--- src/rtl/calc_pkg.sv ---
// Command/response codes, result record and bus widths shared by the calculator responder.
// Combinational definitions only; no latency or flow control.
package calc_pkg;

  localparam int CALC_DATA_W = 32;
  localparam int CALC_TAG_W  = 2;
  localparam int CALC_CMD_W  = 4;

  typedef enum logic [CALC_CMD_W-1:0] {
    CMD_NOP = 4'd0,
    CMD_ADD = 4'd1,
    CMD_SUB = 4'd2,
    CMD_SHL = 4'd5,
    CMD_SHR = 4'd6
  } calc_cmd_e;

  typedef enum logic [1:0] {
    RESP_NONE = 2'd0,
    RESP_OK   = 2'd1,
    RESP_OVF  = 2'd2,
    RESP_INV  = 2'd3
  } calc_resp_e;

  typedef struct packed {
    calc_resp_e             resp;
    logic [CALC_TAG_W-1:0]  tag;
    logic [CALC_DATA_W-1:0] data;
  } calc_result_t;

  function automatic logic is_shift_cmd(input logic [CALC_CMD_W-1:0] cmd);
    return (cmd == CMD_SHL) || (cmd == CMD_SHR);
  endfunction

endpackage

--- src/rtl/calc_alu.sv ---
// Calculator datapath: short class (add/sub/invalid) valid in the op2 cycle, shifts 2 cycles later.
// No backpressure; each result is offered for exactly one cycle. Shifter exists only with CALC_RESP_SHIFT_EN.
module calc_alu
  import calc_pkg::*;
(
  input  logic                   clk,
  input  logic                   rst_n,
  input  logic                   start_vld,
  input  logic [CALC_CMD_W-1:0]  cmd,
  input  logic [CALC_TAG_W-1:0]  tag,
  input  logic [CALC_DATA_W-1:0] op1,
  input  logic [CALC_DATA_W-1:0] op2,
  output logic                   short_vld,
  output calc_result_t           short_dat,
  output logic                   long_vld,
  output calc_result_t           long_dat
);

  logic [CALC_DATA_W:0] sum;
  logic [CALC_DATA_W:0] diff;
  logic                 take_long;

  // The top bit of diff is the borrow, set exactly when op2 > op1 unsigned.
  always_comb begin
    sum       = {1'b0, op1} + {1'b0, op2};
    diff      = {1'b0, op1} - {1'b0, op2};
    short_dat = '{resp: RESP_INV, tag: tag, data: '0};
    case (cmd)
      CMD_ADD: begin
        short_dat.resp = sum[CALC_DATA_W] ? RESP_OVF : RESP_OK;
        short_dat.data = sum[CALC_DATA_W-1:0];
      end
      CMD_SUB: begin
        short_dat.resp = diff[CALC_DATA_W] ? RESP_OVF : RESP_OK;
        short_dat.data = diff[CALC_DATA_W-1:0];
      end
      default: ;
    endcase
  end

  assign short_vld = start_vld && !take_long;

`ifdef CALC_RESP_SHIFT_EN
  logic                   s1_vld;
  logic                   s1_left;
  logic [4:0]             s1_amt;
  logic [CALC_TAG_W-1:0]  s1_tag;
  logic [CALC_DATA_W-1:0] s1_data;
  logic                   s2_vld;
  logic                   s2_left;
  logic [2:0]             s2_amt;
  logic [CALC_TAG_W-1:0]  s2_tag;
  logic [CALC_DATA_W-1:0] s2_data;

  assign take_long = is_shift_cmd(cmd);

  // Two iterations: the byte-multiple part of the amount first, the remaining 0-7 bits on the way out.
  always_ff @(posedge clk or negedge rst_n) begin
    if (!rst_n) begin
      s1_vld  <= 1'b0;
      s1_left <= 1'b0;
      s1_amt  <= '0;
      s1_tag  <= '0;
      s1_data <= '0;
      s2_vld  <= 1'b0;
      s2_left <= 1'b0;
      s2_amt  <= '0;
      s2_tag  <= '0;
      s2_data <= '0;
    end else begin
      s1_vld <= start_vld && take_long;
      if (start_vld && take_long) begin
        s1_left <= (cmd == CMD_SHL);
        s1_amt  <= op2[4:0];
        s1_tag  <= tag;
        s1_data <= op1;
      end
      s2_vld <= s1_vld;
      if (s1_vld) begin
        s2_left <= s1_left;
        s2_amt  <= s1_amt[2:0];
        s2_tag  <= s1_tag;
        s2_data <= s1_left ? (s1_data << {s1_amt[4:3], 3'b000})
                           : (s1_data >> {s1_amt[4:3], 3'b000});
      end
    end
  end

  assign long_vld = s2_vld;

  always_comb begin
    long_dat      = '0;
    long_dat.resp = RESP_OK;
    long_dat.tag  = s2_tag;
    long_dat.data = s2_left ? (s2_data << s2_amt) : (s2_data >> s2_amt);
  end
`else
  logic unused_shift_clk;

  assign take_long        = 1'b0;
  assign long_vld         = 1'b0;
  assign long_dat         = '0;
  assign unused_shift_clk = &{1'b0, clk, rst_n};
`endif

endmodule

--- src/rtl/calc_port_responder.sv ---
// Calculator responder: frames cmd/op1 then op2, computes, queues results; short ops out at C+3, shifts (CALC_RESP_SHIFT_EN) at C+5.
// No backpressure: legal framing guarantees the response FIFO never fills; one entry drains per cycle.
module calc_port_responder
  import calc_pkg::*;
#(
  parameter int RESP_FIFO_DEPTH = 4
) (
  input  logic                   clk,
  input  logic                   reset,
  input  logic [0:CALC_CMD_W-1]  req_cmd_in,
  input  logic [0:CALC_TAG_W-1]  req_tag_in,
  input  logic [0:CALC_DATA_W-1] req_data_in,
  output logic [0:1]             out_resp,
  output logic [0:CALC_TAG_W-1]  out_tag,
  output logic [0:CALC_DATA_W-1] out_data
);

  localparam int PTR_W = $clog2(RESP_FIFO_DEPTH);

  typedef enum logic {ST_IDLE, ST_OP2} frame_state_e;

  frame_state_e           state;
  logic [CALC_CMD_W-1:0]  cmd_q;
  logic [CALC_TAG_W-1:0]  tag_q;
  logic [CALC_DATA_W-1:0] op1_q;
  logic                   alu_start;

  always_ff @(posedge clk or negedge reset) begin
    if (!reset) begin
      state <= ST_IDLE;
      cmd_q <= '0;
      tag_q <= '0;
      op1_q <= '0;
    end else begin
      case (state)
        ST_IDLE: begin
          if (req_cmd_in != '0) begin
            state <= ST_OP2;
            cmd_q <= req_cmd_in;
            tag_q <= req_tag_in;
            op1_q <= req_data_in;
          end
        end
        ST_OP2:  state <= ST_IDLE;
        default: state <= ST_IDLE;
      endcase
    end
  end

  // op2 is consumed straight off the bus in the OP2 cycle; the command field there is ignored.
  assign alu_start = (state == ST_OP2);

  logic         short_vld;
  logic         long_vld;
  calc_result_t short_dat;
  calc_result_t long_dat;

  calc_alu u_alu (
    .clk       (clk),
    .rst_n     (reset),
    .start_vld (alu_start),
    .cmd       (cmd_q),
    .tag       (tag_q),
    .op1       (op1_q),
    .op2       (req_data_in),
    .short_vld (short_vld),
    .short_dat (short_dat),
    .long_vld  (long_vld),
    .long_dat  (long_dat)
  );

  calc_result_t     fifo_mem [RESP_FIFO_DEPTH];
  logic [PTR_W-1:0] wr_ptr;
  logic [PTR_W-1:0] rd_ptr;
  logic [PTR_W:0]   fifo_cnt;
  logic [1:0]       push_n;
  logic             fifo_pop;
  calc_result_t     out_q;

  assign push_n   = {1'b0, long_vld} + {1'b0, short_vld};
  assign fifo_pop = (fifo_cnt != '0);

  // A completing shift was always issued before a same-cycle short op, so it takes the lower slot.
  always_ff @(posedge clk) begin
    if (long_vld) begin
      fifo_mem[wr_ptr] <= long_dat;
    end
    if (short_vld) begin
      fifo_mem[wr_ptr + PTR_W'(long_vld)] <= short_dat;
    end
  end

  always_ff @(posedge clk or negedge reset) begin
    if (!reset) begin
      wr_ptr   <= '0;
      rd_ptr   <= '0;
      fifo_cnt <= '0;
      out_q    <= '0;
    end else begin
      wr_ptr   <= wr_ptr + PTR_W'(push_n);
      fifo_cnt <= fifo_cnt + (PTR_W+1)'(push_n) - (PTR_W+1)'(fifo_pop);
      if (fifo_pop) begin
        rd_ptr <= rd_ptr + PTR_W'(1);
      end
      out_q <= fifo_pop ? fifo_mem[rd_ptr] : '0;
    end
  end

  assign out_resp = out_q.resp;
  assign out_tag  = out_q.tag;
  assign out_data = out_q.data;

endmodule

--- config.mk ---
export PLATFORM = ihp-sg13g2
export DESIGN_NAME = calc_port_responder
export DESIGN_NICKNAME = d
export VERILOG_FILES = /design/src/rtl/calc_pkg.sv /design/src/rtl/calc_alu.sv /design/src/rtl/calc_port_responder.sv
export SDC_FILE = /design/constraint.sdc
export NUM_CORES = 1
export LEC_CHECK = 0
export BUFFER_PORTS_ARGS = -buffer_cell sg13g2_buf_2
export CAP_MARGIN = 10
export CORE_UTILIZATION = 25
export DETAILED_ROUTE_END_ITERATION = 8
export MAX_ROUTING_LAYER = Metal4
export PLACE_DENSITY = 0.42
export SYNTH_ARGS = -nofsm -noshare
export SYNTH_HDL_FRONTEND = slang
export SYNTH_SLANG_ARGS = --single-unit
export TNS_END_PERCENT = 20
--- constraint.sdc ---
create_clock -name clk -period 2.9 [get_ports clk]
set_input_delay 0.145 -clock clk [delete_from_list [all_inputs] [get_ports clk]]
set_output_delay 0.145 -clock clk [all_outputs]
set_load 0.02 [all_outputs]
Word-level counts from Yosys, hierarchy flattened:

Memory sizes are Yosys's and may differ from the RTL's.
Cells that the tools add are included.

* register bits: 82
* latch bits: 0
* memory bits (writable): 144
* ROM bits: 0
* input bits: 40
* output and inout bits: 36
* word-level logic and storage cells: 32
* memories: 1

* add/sub/neg operators: 6
* $mul: 0
* divide/modulo/power cells: 0
* magnitude comparators: 0
* equality and inequality tests: 2
* shifts and indexed selects: 0
* multiplexer cells: 9
* bitwise operators: 1
* reduce and logical (&&, ||, !) cells: 3

Memory list
* fifo_mem: depth 4, width 36, rd ports 1, clocked after memory_dff 0, write ports 1, RTL line calc_port_responder.sv:72 `calc_result_t fifo_mem [RESP_FIFO_DEPTH];`

Operator list (count)
* $pmux W32 S2: 1
* $mux W36: 1
* $add A32 B32 Y33: 1
* $sub A32 B32 Y33: 1
* $eq A4 B1 Y1 const B: 1
* $eq A4 B2 Y1 const B: 1
* $mux W2: 2
* $pmux W2 S2: 1
* $reduce_bool A4 Y1: 1
* $add A3 B1 Y3: 1
* $mux W1: 3
* $reduce_bool A3 Y1: 1
* $sub A3 B1 Y3: 1
* $add A2 B1 Y2: 1
* $add A2 B1 Y2 const B: 1
* $pmux W1 S2: 1
* $reduce_and A2 Y1: 1
* $not A1 Y1: 1

Longest topological paths before layout:

Gate-level depths: netlist of run 1.

* depth after elaboration: 3
* depth in mapped cells: 15
* depth with buffers taken out: 12

Hierarchy:

Synthesis of run 1 repeated with hierarchy kept, for this count alone.

* cell total of the unflattened synthesis: 1757
* area, all modules: 26928.7 µm²

By module, submodules not included
* calc_port_responder: times used 1, cells each 1061, area each 20201.9 µm², seq. area each 11071.5 µm²
* calc_alu: times used 1, cells each 696, area each 6726.8 µm², seq. area each 0.0 µm²

Worst setup path before layout of run 1:

OpenSTA, ideal clock, no wires.

* path type: flip-flop to flip-flop
* start: register op1_q[0]
* end: memory fifo_mem[0][31] (netlist name)
* setup time: 122 ps
* data arrival time: 2051 ps
* required time: 2778 ps
* path slack: 727 ps
* stages on the path, launching flop included: 16
* buffers on the path: 3
* period minus slack after synthesis: 2173 ps
* cells stage by stage: dfrbpq_1 -> buf_4 -> a21o_1 -> a221oi_1 -> or3_1 -> nand3_1 -> and3_1 -> buf_4 -> nor4_1 -> or4_1 -> nand3_1 -> buf_1 -> o21ai_1 -> and3_1 -> a22oi_1 -> mux2_1

* word-level cells in the longest chain between the ends: 2
* elaborated cells between the ends (all ways): 3
* those cells by class: add/sub: 2; mux: 1

RTL lines
* start: declaration: RTL line calc_port_responder.sv:25 `logic [CALC_DATA_W-1:0] op1_q;`
* start signal: assignment: RTL line calc_port_responder.sv:41 `op1_q <= req_data_in;`
* $sub A32 B32 Y33 / $add A32 B32 Y33 (equally long branches): RTL line calc_alu.sv:26, calc_alu.sv:25
* $pmux W32 S2 (*): RTL line calc_alu.sv:28 `case (cmd)`
* end: declaration: RTL line calc_port_responder.sv:72

Mark *: on every way between the ends. The rest lies on a longest branch, timed or not.

Worst setup path after layout of run 1:

* start: register op1_q[7]
* end: memory fifo_mem[3][35] (netlist name)

* word-level cells in the longest chain between the ends: 3
* elaborated cells between the ends (all ways): 5
* those cells by class: add/sub: 2; mux: 3

RTL lines (RTL line)
* $sub A32 B32 Y33 / $add A32 B32 Y33 (equally long branches): calc_alu.sv:26, calc_alu.sv:25
* $mux W2, on equally long branches: calc_alu.sv:34, calc_alu.sv:30
* $pmux W2 S2 (*): calc_alu.sv:28

Marks and branches as above.

==> summary.md, run 1 <==
Synth
- sg13g2_dfrbpq_1, sg13g2_o21ai_1, sg13g2_nand2_1 — leading cell types by total area after synthesis
- 16.25 um^2 — Mapped Avg Cell Area
- 32 — count of distinct cell types in the synthesized netlist
- sg13g2_dfrbpq_1 — most common cell in the netlist
- 1453 — synthesized instance count
- sg13g2_dfrbpq_1 — predominant post-synthesis flop cell
- sg13g2_dfrbpq_1, sg13g2_o21ai_1, sg13g2_nand2_1, sg13g2_buf_1, sg13g2_nor2_1 — ranking of synthesized cells by instance count
- 46.88% — sequential element share of the synthesized area
- sg13g2_dfrbpq_1 — library cell occupying the most area in the post-synthesis netlist
- 46.88% — fraction of post-synthesis cell area in the top cell type by area
- 1 — number of warnings reported in the yosys synthesis log
- 226 — synthesized flop and latch total
- 23620 um^2 — Post-Synthesis Cell Area

Final layout
- 0 — n_diodes
- 15.33% — layout overhead on the synthesized area
- 6253 — filler cell count
- 1752 — number of nets in the layout
- 1714 — final cell count without fillers
- 27240 um^2 — Final Instance Area
- 7.526% — share of cells above drive strength 1

Floorplanning
- 117200 um^2 — area enclosed by the die boundary
- 0 — TAP cells
- 80 — num rows
- 76 — IO Count
- 25.46% — initial core utilization
- 342.4 um — overall die width
- 342.4 um — DIE HEIGHT
- 92750 um^2 — core area

Routing
- 0 — number of antenna-violating nets in the routed design
- 6.163 — detailed-route vias per instance
- 51580 um — total wirelength of the detailed-routed design
- 523 — DRT iter0 DRCs
- 4 — first-pass iteration count of the detailed router
- 10564 — via count
- 0 — number of design rule violations left after detail routing
- 30.09 um — detail-routed net length per standard cell

Critical path
- 8 — largest fanout on the critical path
- 3050 ps — WP data required
- 2790 ps — data arrival time of the worst path
- reg2reg — type of the worst setup path
- flip-flop — critical path startpoint category
- flip-flop — type of element capturing the critical path

Global route
- 9 — maximum number of pins on one net before global-route repair
- 78540 um — global-route wire length before repair
- 0 — initial antenna violation count
- 11269 — vias in the first global route
- 0 — GR Overflow Total
- 7.980% — combined global-route utilization of all metal layers

Place
- 200.2 ps — post-place setup slack
- 25270 um^2 — area of placed instances
- 0.5681 — RePlAce Congestion
- 1669 — DP Cell Count
- 40630 um — final HPWL from detailed placement
- 75 — count of port buffers added during placement

STA
- 378.7 MHz — fmax
- 0 — Final Setup Violations
- 16.50 ps — Worst Skew
- 2640 ps — final worst path period need
- 91.04% — fraction of the cycle the final worst path needs
- 456.0 ps — slew of the pin with the lowest slew margin
- 81.82% — headroom to the max-slew limit
- 0 — number of pins with negative max-slew slack in the final report
- yes — setup repair after global routing missed its margin
- 0 — max-fanout violation count
- 63.55 ps — hold slack
- 0 — final number of hold-violating endpoints
- 259.7 ps — Worst Slack Setup Final

Power and ir drop
- 487.0 nW/um^2 — power per standard cell area
- 4.216 uW — leakage power total
- 4.893 mV — worst ir drop on vdd

Clocking
- 38 — clock buffers created by TritonCTS
- done — CTS tree
- 0 — # Post-CTS Setup Buffers
- 280 ps — worst skew pair latency
- 3 — maximum buffer depth of the clock tree
- 30 ps — Clock Pin Slew Worst Setup and Hold Paths
- 226 — # clock sinks
- sg13g2_buf_16 — clock tree root driver cell
- 3 — number of levels in the clock H-tree

Run status
- finished clean — outcome

Hold path
- in2reg — class of the worst hold path

Flow run
- 0 — max-cap viol count

per-layer routing:
layer | global-route usage (%) | vias to the layer above | share of wire, % | wire length, um
Metal1 | - | 5645 | - | -
Metal5 | - | - | 0 | 0
Metal4 | 0 | 0 | 1.2 | 644
Metal2 | 13.20 | 4823 | 51 | 26410
Metal3 | 10.18 | 96 | 48 | 24530
kinds of logic after synthesis:
| group | Yosys count | share of synthesized area, % |
|---|---|---|
| other | 1 | 0.03073 |
| AO/OA/AOI/OAI | 361 | 15.27 |
| flip-flops | 226 | 46.88 |
| XOR/XNOR | 41 | 2.520 |
| multiplexers | 86 | 9.649 |
| buffers and inverters | 188 | 5.639 |
| AND/OR/NAND/NOR | 550 | 20.01 |
flip-flops by register name, indices dropped and copies added, names as in the netlist:
signal and flops:
fifo_cnt 3, op1_q 32, fifo_mem 144, cmd_q 4
tag_q 2, wr_ptr 2, out_tag 2, alu_start 1
out_resp 2, rd_ptr 2, out_data 32
area by class of cell:
| class | count | area (um^2) | share of cell area (%) |
|---|---|---|---|
| multi-input cells | 1038 | 11230 | 41.21 |
| flip-flops and latches | 226 | 11070 | 40.64 |
| clock buffers | 42 | 1905 | 6.994 |
| repair buffers | 208 | 1687 | 6.195 |
| tie cells | 144 | 1045 | 3.837 |
| inverters | 56 | 304.8 | 1.119 |
power breakdown:
group | internal [uW] | switching (uW)
clock network | 2110 | 1020
registers | 5870 | 444
logic | 1790 | 2030
total | 9770 | 3490
worst paths after layout:
path | start | to | slack, ps | cells past startpoint
setup / recovery | op1_q[7] | fifo_mem[3][35] | 260 | 12
hold / removal | req_cmd_in[2] | cmd_q[1] | 60 | 3
setup reg to reg | op1_q[7] | fifo_mem[3][35] | 260 | 12
hold reg to reg | fifo_mem[2][14] | fifo_mem[2][14] | 280 | 2
max in group asynchronous | reset | rd_ptr[1] | 1940 | 4
min in group asynchronous | reset | op1_q[12] | 220 | 1
placed cells by master (no fill, tap or decap), types with 14 or more instances in the layout:
| cell | Yosys | final |
|---|---|---|
| sg13g2_buf_2 | 0 | 83 |
| sg13g2_dfrbpq_1 | 226 | 226 |
| sg13g2_nor2_1 | 91 | 91 |
| sg13g2_buf_1 | 125 | 122 |
| sg13g2_nor3_1 | 30 | 29 |
| sg13g2_nor2b_1 | 59 | 59 |
| sg13g2_xnor2_1 | 25 | 25 |
| sg13g2_o21ai_1 | 204 | 204 |
| sg13g2_a21o_1 | 26 | 26 |
| sg13g2_nand2_1 | 197 | 197 |
| sg13g2_nand3_1 | 30 | 30 |
| sg13g2_nand2b_1 | 39 | 39 |
| sg13g2_inv_1 | 56 | 56 |
| sg13g2_a221oi_1 | 33 | 33 |
| sg13g2_or2_1 | 14 | 14 |
| sg13g2_and3_1 | 26 | 26 |
| sg13g2_and2_1 | 16 | 16 |
| sg13g2_mux2_1 | 50 | 50 |
| sg13g2_tiehi | 1 | 144 |
| sg13g2_buf_16 | 0 | 42 |
| sg13g2_xor2_1 | 16 | 16 |
| sg13g2_a22oi_1 | 29 | 29 |
| sg13g2_a21oi_1 | 68 | 68 |
| sg13g2_mux4_1 | 36 | 36 |
| sg13g2_nand4_1 | 17 | 17 |
metrics by stage:
stage               power (uW)  setup TNS, ps  util (%)
floorplan                 9111              0         -
global placement         10230              0     27.24
detailed placement       10250              0     27.24
CTS                      13430              0     29.30
global route             14020         -3.347     29.37
finish                   13270              0     29.37
what timing repair did:
| action | 4_1_cts | 5_1_grt |
|---|---|---|
| endpoints found under the setup margin | 0 | 16 |
| hold buffers | 0 | 3 |
| resized for setup | 0 | 2 |
| hold endpoints to repair | 0 | 3 |
worst max-delay path, stage by stage, from the launching register on:
cell and delay (ps):
sg13g2_dfrbpq_1 260, sg13g2_xor2_1 170, sg13g2_or3_1 210, sg13g2_or3_1 150, sg13g2_a21o_1 130, sg13g2_nand4_1 140, sg13g2_nand4_1 290, sg13g2_nand4_1 140
sg13g2_nand3_1 250, sg13g2_a221oi_1 310, sg13g2_o21ai_1 240, sg13g2_a21oi_2 160, sg13g2_o21ai_1 90
No activity file was read; power rests on OpenSTA's default activity.
==> run 2, diff against run 1 <==
--- a/config.mk
+++ b/config.mk
@@ -10,7 +10,7 @@
 export CORE_UTILIZATION = 25
 export DETAILED_ROUTE_END_ITERATION = 8
 export MAX_ROUTING_LAYER = Metal4
-export PLACE_DENSITY = 0.42
+export PLACE_DENSITY = 0.43
 export SYNTH_ARGS = -nofsm -noshare
 export SYNTH_HDL_FRONTEND = slang
 export SYNTH_SLANG_ARGS = --single-unit
==> constraint.sdc (replaced) <==
create_clock -name clk -period 2.1 [get_ports clk]
set_input_delay 0.105 -clock clk [delete_from_list [all_inputs] [get_ports clk]]
set_output_delay 0.105 -clock clk [all_outputs]
set_load 0.02 [all_outputs]
==> run 2 against run 1 <==
Die area unchanged. The run now ends with setup timing unresolved. Worst setup slack worse by 400 ps. Via count up 8.1%. Clock skew down 6.0 ps. Clock power up 39%. Highest routed layer unchanged. Largest power group unchanged. Sequential power up 38%. Clock-buffer cell count unchanged. Largest cell class unchanged. Design area up 7.6%. Register-to-register slack worse by 400 ps. Maximum frequency up 18%. Hold slack worse by 24 ps. Non-clock buffer count up 214.
==> summary.md, run 2 (synthesis gave the netlist of run 1 again) <==
Run status
- complete, but fails checks — outcome
- setup timing — failing checks

Routing
- 0 — number of antenna-violating nets in the routed design, unchanged
- 53590 um — total wirelength of the detailed-routed design, +3.9%
- 11417 — via count, +8.1%
- 488 — DRT iter0 DRCs, -6.7%
- 5.922 — detailed-route vias per instance, -3.9%
- 27470 um — total routed wire length on the Metal2 layer, +4.0%
- 27.80 um — detail-routed net length per standard cell, -7.6%
- 735 um — Metal4 wire length, +14%
- 25380 um — Metal3 WL, +3.5%
- 0 — number of design rule violations left after detail routing, unchanged
- 5 — first-pass iteration count of the detailed router, +1

Final layout
- 144 — number of flip-flops in the largest register, unchanged
- 0 — n_diodes, unchanged
- sg13g2_buf_1, sg13g2_dfrbpq_1, sg13g2_o21ai_1 — commonest non-fill, non-tap cells in the layout
- 11.88% — share of cells above drive strength 1, +4.4 points
- fifo_mem — Most flops, register
- 24.05% — layout overhead on the synthesized area
- 1966 — number of nets in the layout, +12%
- 29300 um^2 — Final Instance Area, +7.6%
- sg13g2_buf_1 — most common cell after layout, fill and taps aside

Floorplanning
- 80 — num rows, unchanged
- 342.4 um — overall die width, unchanged
- 92750 um^2 — core area, unchanged
- 76 — IO Count, unchanged
- 342.4 um — DIE HEIGHT, unchanged
- 25.46% — initial core utilization, unchanged
- 117200 um^2 — area enclosed by the die boundary, unchanged
- 0 — TAP cells, unchanged

STA
- 10.52 ps — Worst Skew, -5.982 ps
- -2183 ps — setup total negative slack, -2183 ps
- 447.1 MHz — fmax, +18%
- 0 — final number of hold-violating endpoints, unchanged
- 0 — number of pins with negative max-slew slack in the final report, unchanged
- 2237 ps — final worst path period need, -403.5 ps
- 0 — max-fanout violation count, unchanged
- yes — setup repair after global routing missed its margin
- 637.8 ps — slew of the pin with the lowest slew margin, +181.8 ps
- -136.8 ps — Worst Slack Setup Final, -396.5 ps
- 44 — Final Setup Violations, +44
- 74.56% — headroom to the max-slew limit, -7.3 points
- 106.5% — fraction of the cycle the final worst path needs, +15 points

Critical path
- 16 — worst reg-to-reg path cell count, +4
- reg2reg — type of the worst setup path
- flip-flop — type of element capturing the critical path
- 8 — largest fanout on the critical path, unchanged
- 2240 ps — WP data required, -810 ps
- flip-flop — critical path startpoint category
- 2380 ps — data arrival time of the worst path, -410 ps

Global route
- 9 — maximum number of pins on one net before global-route repair, unchanged
- 0 — GR Overflow Total, unchanged
- 0 — initial antenna violation count, unchanged
- 12038 — vias in the first global route, +6.8%
- 81810 um — global-route wire length before repair, +4.2%
- 8.230% — combined global-route utilization of all metal layers, +0.25 points

Place
- -285.2 ps — post-place setup slack, -485.3 ps
- 41860 um — final HPWL from detailed placement, +3.0%
- 0.5772 — RePlAce Congestion, +1.6%
- 26750 um^2 — area of placed instances, +5.9%
- 75 — count of port buffers added during placement, unchanged

Power and ir drop
- 4.110 uW — leakage power total, -2.5%
- 23.78 mV — worst ir drop on vdd, +390%
- 647.5 nW/um^2 — power per standard cell area, +33%
- 18970 uW — Tot Pwr, +43%

Clocking
- 38 — clock buffers created by TritonCTS, unchanged
- 3 — maximum buffer depth of the clock tree, unchanged
- done — CTS tree
- 3 — number of levels in the clock H-tree, unchanged
- 30 ps — Clock Pin Slew Worst Setup and Hold Paths, about the same
- sg13g2_buf_16 — clock tree root driver cell
- 270 ps — worst skew pair latency, about the same
- 226 — # clock sinks, unchanged

Hold path
- in2reg — class of the worst hold path
- 3 — instance count along the most critical hold path, unchanged

Flow run
- 0 — max-cap viol count, unchanged

[run 2: layout make-up]
type                    count  area [um^2]
flip-flops and latches    226        11080
multi-input cells        1038        11400
inverters                  56        308.4
tie cells                 144         1045
fillers                  6162        63460
repair buffers            422         3558
clock buffers              42         1905
[run 2: stage by stage]
step	std cells	hold WS, ps	util, %
detailed placement	1847	277.5	28.84
floorplan	1596	200.6	-
global placement	1847	272.0	28.84
finish	1928	39.60	31.59
CTS	1915	4.393	31.35
global route	1928	5.530	31.59
[run 2: worst paths after layout]
path                                 start         endpoint  slack [ps]
max                               op1_q[0]  fifo_mem[0][24]        -140
min                          req_cmd_in[1]         cmd_q[2]          40
max reg2reg                       op1_q[0]  fifo_mem[0][24]        -140
min reg2reg                fifo_mem[1][23]  fifo_mem[1][23]         280
max in group asynchronous            reset       out_tag[0]        1370
min in group asynchronous            reset        op1_q[21]         370
[run 2: repair_timing]
| item | 4_1_cts | 5_1_grt |
|---|---|---|
| gates cloned | 0 | 0 |
| pin swaps | 63 | 64 |
| gates resized for setup | 29 | 28 |
| hold buffers | 7 | 0 |
| endpoints found under the setup margin | 73 | 96 |
| setup buffers | 19 | 16 |
| endpoints found under the hold margin | 7 | 0 |
[run 2: critical path, cell delays in order (launching register included)]
cell and delay [ps]:
sg13g2_dfrbpq_2 190, sg13g2_nand2b_2 120, sg13g2_a221oi_1 150, sg13g2_or4_1 130, sg13g2_a21o_1 130, sg13g2_nand4_1 140
sg13g2_buf_4 130, sg13g2_buf_8 80, sg13g2_o21ai_1 60, sg13g2_and4_1 190, sg13g2_o21ai_1 120, sg13g2_buf_1 100
sg13g2_a221oi_1 190, sg13g2_nor3_2 90, sg13g2_buf_8 90, sg13g2_or4_1 160, sg13g2_nand4_1 50
[run 2: per-layer routing]
layer | up-vias | GRT usage (%) | part of all wire (%)
Metal1 | 6074 | - | -
Metal2 | 5211 | 13.72 | 51
Metal5 | - | - | 0
Metal3 | 132 | 10.40 | 47
Metal4 | 0 | 0.02159 | 1.4
[run 2: report_power, final]
part	switching, uW	internal (uW)
Combinational	3020	2920
Clock	1430	2910
Sequential	580	8120
==> run 3, diff against run 2 <==
--- a/config.mk
+++ b/config.mk
@@ -5,6 +5,7 @@
 export SDC_FILE = /design/constraint.sdc
 export NUM_CORES = 1
 export LEC_CHECK = 0
+export ABC_AREA = 1
 export BUFFER_PORTS_ARGS = -buffer_cell sg13g2_buf_2
 export CAP_MARGIN = 10
 export CORE_UTILIZATION = 25
==> run 3 against run 2 <==
The run still ends with setup timing unresolved. Via count down 6.8%. Area after synthesis decreased by 7.2%. Clock-buffer cell count did not move. Critical path type unchanged.
==> summary.md, run 3 <==
Run status
- complete, but fails checks — outcome
- setup timing — failing checks

Final layout
- 27850 um^2 — Final Instance Area, -4.9%
- 2057 — number of nets in the layout, +4.6%
- 144 — number of flip-flops in the largest register, unchanged
- sg13g2_buf_1, sg13g2_nand2_1, sg13g2_dfrbpq_1 — commonest non-fill, non-tap cells in the layout
- 27.15% — layout overhead on the synthesized area
- 32.37% — utilization after layout, +0.78 points
- 0 — n_diodes, unchanged
- fifo_mem — Most flops, register
- 13.13% — share of cells above drive strength 1, +1.2 points
- sg13g2_buf_1 — most common cell after layout, fill and taps aside

STA
- yes — setup repair after global routing missed its margin
- 43.53 ps — hold slack, +3.934 ps
- 3338 ps — final worst path period need, +1101 ps
- 0 — final number of hold-violating endpoints, unchanged
- 299.6 MHz — fmax, -33%
- 77.76% — headroom to the max-slew limit, +3.2 points
- 158.9% — fraction of the cycle the final worst path needs, +52 points
- -1238 ps — Worst Slack Setup Final, -1101 ps
- 0 — max-fanout violation count, unchanged
- 84 — Final Setup Violations, +91%
- 0 — number of pins with negative max-slew slack in the final report, unchanged
- 10.71 ps — Worst Skew, +0.1883 ps
- 557.5 ps — slew of the pin with the lowest slew margin, -80.27 ps

Floorplanning
- 109600 um^2 — area enclosed by the die boundary, -6.5%
- 76 — IO Count, unchanged
- 25.46% — initial core utilization, about the same
- 77 — num rows, -3.8%
- 86060 um^2 — core area, -7.2%
- 331.0 um — DIE HEIGHT, -3.3%
- 331.0 um — overall die width, -3.3%
- 0 — TAP cells, unchanged

Synth
- 50.54% — sequential element share of the synthesized area, +3.7 points
- 226 — synthesized flop and latch total, unchanged
- sg13g2_dfrbpq_1, sg13g2_nand2_1, sg13g2_o21ai_1 — leading cell types by total area after synthesis
- 1466 — synthesized instance count, +0.89%
- 21910 um^2 — Post-Synthesis Cell Area, -7.2%
- sg13g2_dfrbpq_1 — predominant post-synthesis flop cell
- 50.54% — fraction of post-synthesis cell area in the top cell type by area, +3.7 points
- sg13g2_nand2_1 — most common cell in the netlist
- sg13g2_nand2_1, sg13g2_dfrbpq_1, sg13g2_o21ai_1, sg13g2_inv_1, sg13g2_a21oi_1 — ranking of synthesized cells by instance count
- 27 — count of distinct cell types in the synthesized netlist, -16%
- 14.94 um^2 — Mapped Avg Cell Area, -8.1%
- sg13g2_dfrbpq_1 — library cell occupying the most area in the post-synthesis netlist
- 1 — number of warnings reported in the yosys synthesis log, unchanged

Routing
- 5.269 — detailed-route vias per instance, -11%
- 46160 um — total wirelength of the detailed-routed design, -14%
- 0 — number of antenna-violating nets in the routed design, unchanged
- 22.86 um — detail-routed net length per standard cell, -18%
- 10639 — via count, -6.8%
- 5 — first-pass iteration count of the detailed router, unchanged
- 0 — number of design rule violations left after detail routing, unchanged
- 449 — DRT iter0 DRCs, -8.0%

Critical path
- 4 — largest fanout on the critical path, -4
- reg2reg — type of the worst setup path
- flip-flop — type of element capturing the critical path
- 3480 ps — data arrival time of the worst path, +1100 ps
- sg13g2_nand2_2 — most repeated library cell on the critical path
- flip-flop — critical path startpoint category
- 190 ps — Largest stage delay, worst path, about the same
- sg13g2_dfrbpq_2 — Critical Path Slowest Stage Cell
- 2250 ps — WP data required, about the same

Global route
- 11428 — vias in the first global route, -5.1%
- 0.03871% — global-route track usage on Metal4, +0.017 points
- 10.19% — fraction of Metal3 tracks used by global routing, -0.21 points
- Metal2 — highest-utilization routing layer at the global route stage
- 9 — maximum number of pins on one net before global-route repair, unchanged
- 7.809% — combined global-route utilization of all metal layers, -0.42 points
- 12.61% — Metal2 Usage GRT, -1.1 points
- 2 — initial antenna violation count, +2
- 0 — GR Overflow Total, unchanged
- 72960 um — global-route wire length before repair, -11%

Hold path
- in2reg — class of the worst hold path

Place
- -1195 ps — post-place setup slack, -909.8 ps
- 0.5730 — RePlAce Congestion, -0.73%
- 75 — count of port buffers added during placement, unchanged
- 36060 um — final HPWL from detailed placement, -14%
- 25360 um^2 — area of placed instances, -5.2%

Clocking
- sg13g2_buf_16 — clock tree root driver cell
- 30 ps — Clock Pin Slew Worst Setup and Hold Paths, about the same
- 3 — maximum buffer depth of the clock tree, unchanged
- 3 — number of levels in the clock H-tree, unchanged
- done — CTS tree
- 270 ps — worst skew pair latency, about the same
- 38 — clock buffers created by TritonCTS, unchanged
- 226 — # clock sinks, unchanged

Power and ir drop
- 13.21 mV — worst ir drop on vdd, -44%
- 3.760 uW — leakage power total, -8.5%
- 637.7 nW/um^2 — power per standard cell area, -1.5%

Flow run
- 0 — max-cap viol count, unchanged

run 3: cell count changes after synthesis, sizes merged, moves of 19 or more:
cell	previous run	this run
inv	56	187
nor2	91	72
a21oi	69	164
and3	26	1
buf	132	69
nor3	31	7
a21o	26	3
a221oi	33	0
mux4	36	0
nand2	197	340
nand3	30	73
a22oi	29	0
nor2b	59	3
run 3: critical path, delay by kind of cell (launching register included):
kind | cells | cell delay (ps)
flops | 1 | 190
simple gates | 34 | 2410
compound gates | 3 | 270
buf+inv | 2 | 210
xor+xnor | 1 | 120
run 3: per-stage QoR:
| stage | total power, uW | instances | setup TNS (ps) |
|---|---|---|---|
| final | 17760 | 2019 | -65790 |
| after global routing | 18830 | 2019 | -93120 |
| after CTS | 17970 | 2049 | -72230 |
| after detailed placement | 13390 | 1933 | -64760 |
| after global placement | 13360 | 1933 | -61760 |
| after floorplan | 11620 | 1609 | -32820 |
run 3: final cells by class:
cell class | count | area, um^2
flip-flops and latches | 226 | 11080
clock buffers | 42 | 1905
fillers | 5785 | 58210
inverters | 187 | 1029
multi-input cells | 983 | 9212
repair buffers | 437 | 3589
tie cells | 144 | 1045
run 3: logic make-up (layout without fill, tap and decap cells):
family / count (synthesis) / after routing / share of synthesized area [%]
and+or+nand+nor: 540 / 540 / 20.20
muxes: 58 / 58 / 4.804
other: 1 / 144 / 0.03313
AOI/OAI and AO/OA: 372 / 372 / 15.45
buffers and inverters: 256 / 666 / 8.108
xor gates and xnor gates: 13 / 13 / 0.8614
DFF: 226 / 226 / 50.54
run 3: per-layer routing:
| metal | vias up | wire, um |
|---|---|---|
| Metal5 | - | 0 |
| Metal4 | 0 | 624 |
| Metal3 | 95 | 22560 |
| Metal1 | 5903 | - |
| Metal2 | 4641 | 22980 |
run 3: timing repair:
| action | 4_1_cts | 5_1_grt |
|---|---|---|
| setup buffers | 66 | 15 |
| hold endpoints to repair | 8 | 0 |
| gates resized for setup | 23 | 28 |
| hold buffers | 8 | 0 |
| pin swaps | 9 | 22 |
| setup endpoints to repair | 88 | 100 |
run 3: power breakdown:
| group | internal [uW] | switching, uW |
|---|---|---|
| clock | 2910 | 1420 |
| sequential | 8030 | 415 |
| combinational | 2040 | 2950 |
run 3: final timing paths:
| path | start | to | slack [ps] | depth (start not counted) |
|---|---|---|---|---|
| max in group asynchronous | reset | out_data[30] | 1370 | 4 |
| worst max-delay path | op1_q[1] | fifo_mem[0][31] | -1240 | 40 |
| worst max register to register | op1_q[1] | fifo_mem[0][31] | -1240 | 40 |
| worst min register to register | tag_q[1] | fifo_mem[2][33] | 290 | 2 |
| min in group asynchronous | reset | out_data[18] | 140 | 1 |
| worst min-delay path | req_data_in[4] | op1_q[27] | 40 | 3 |
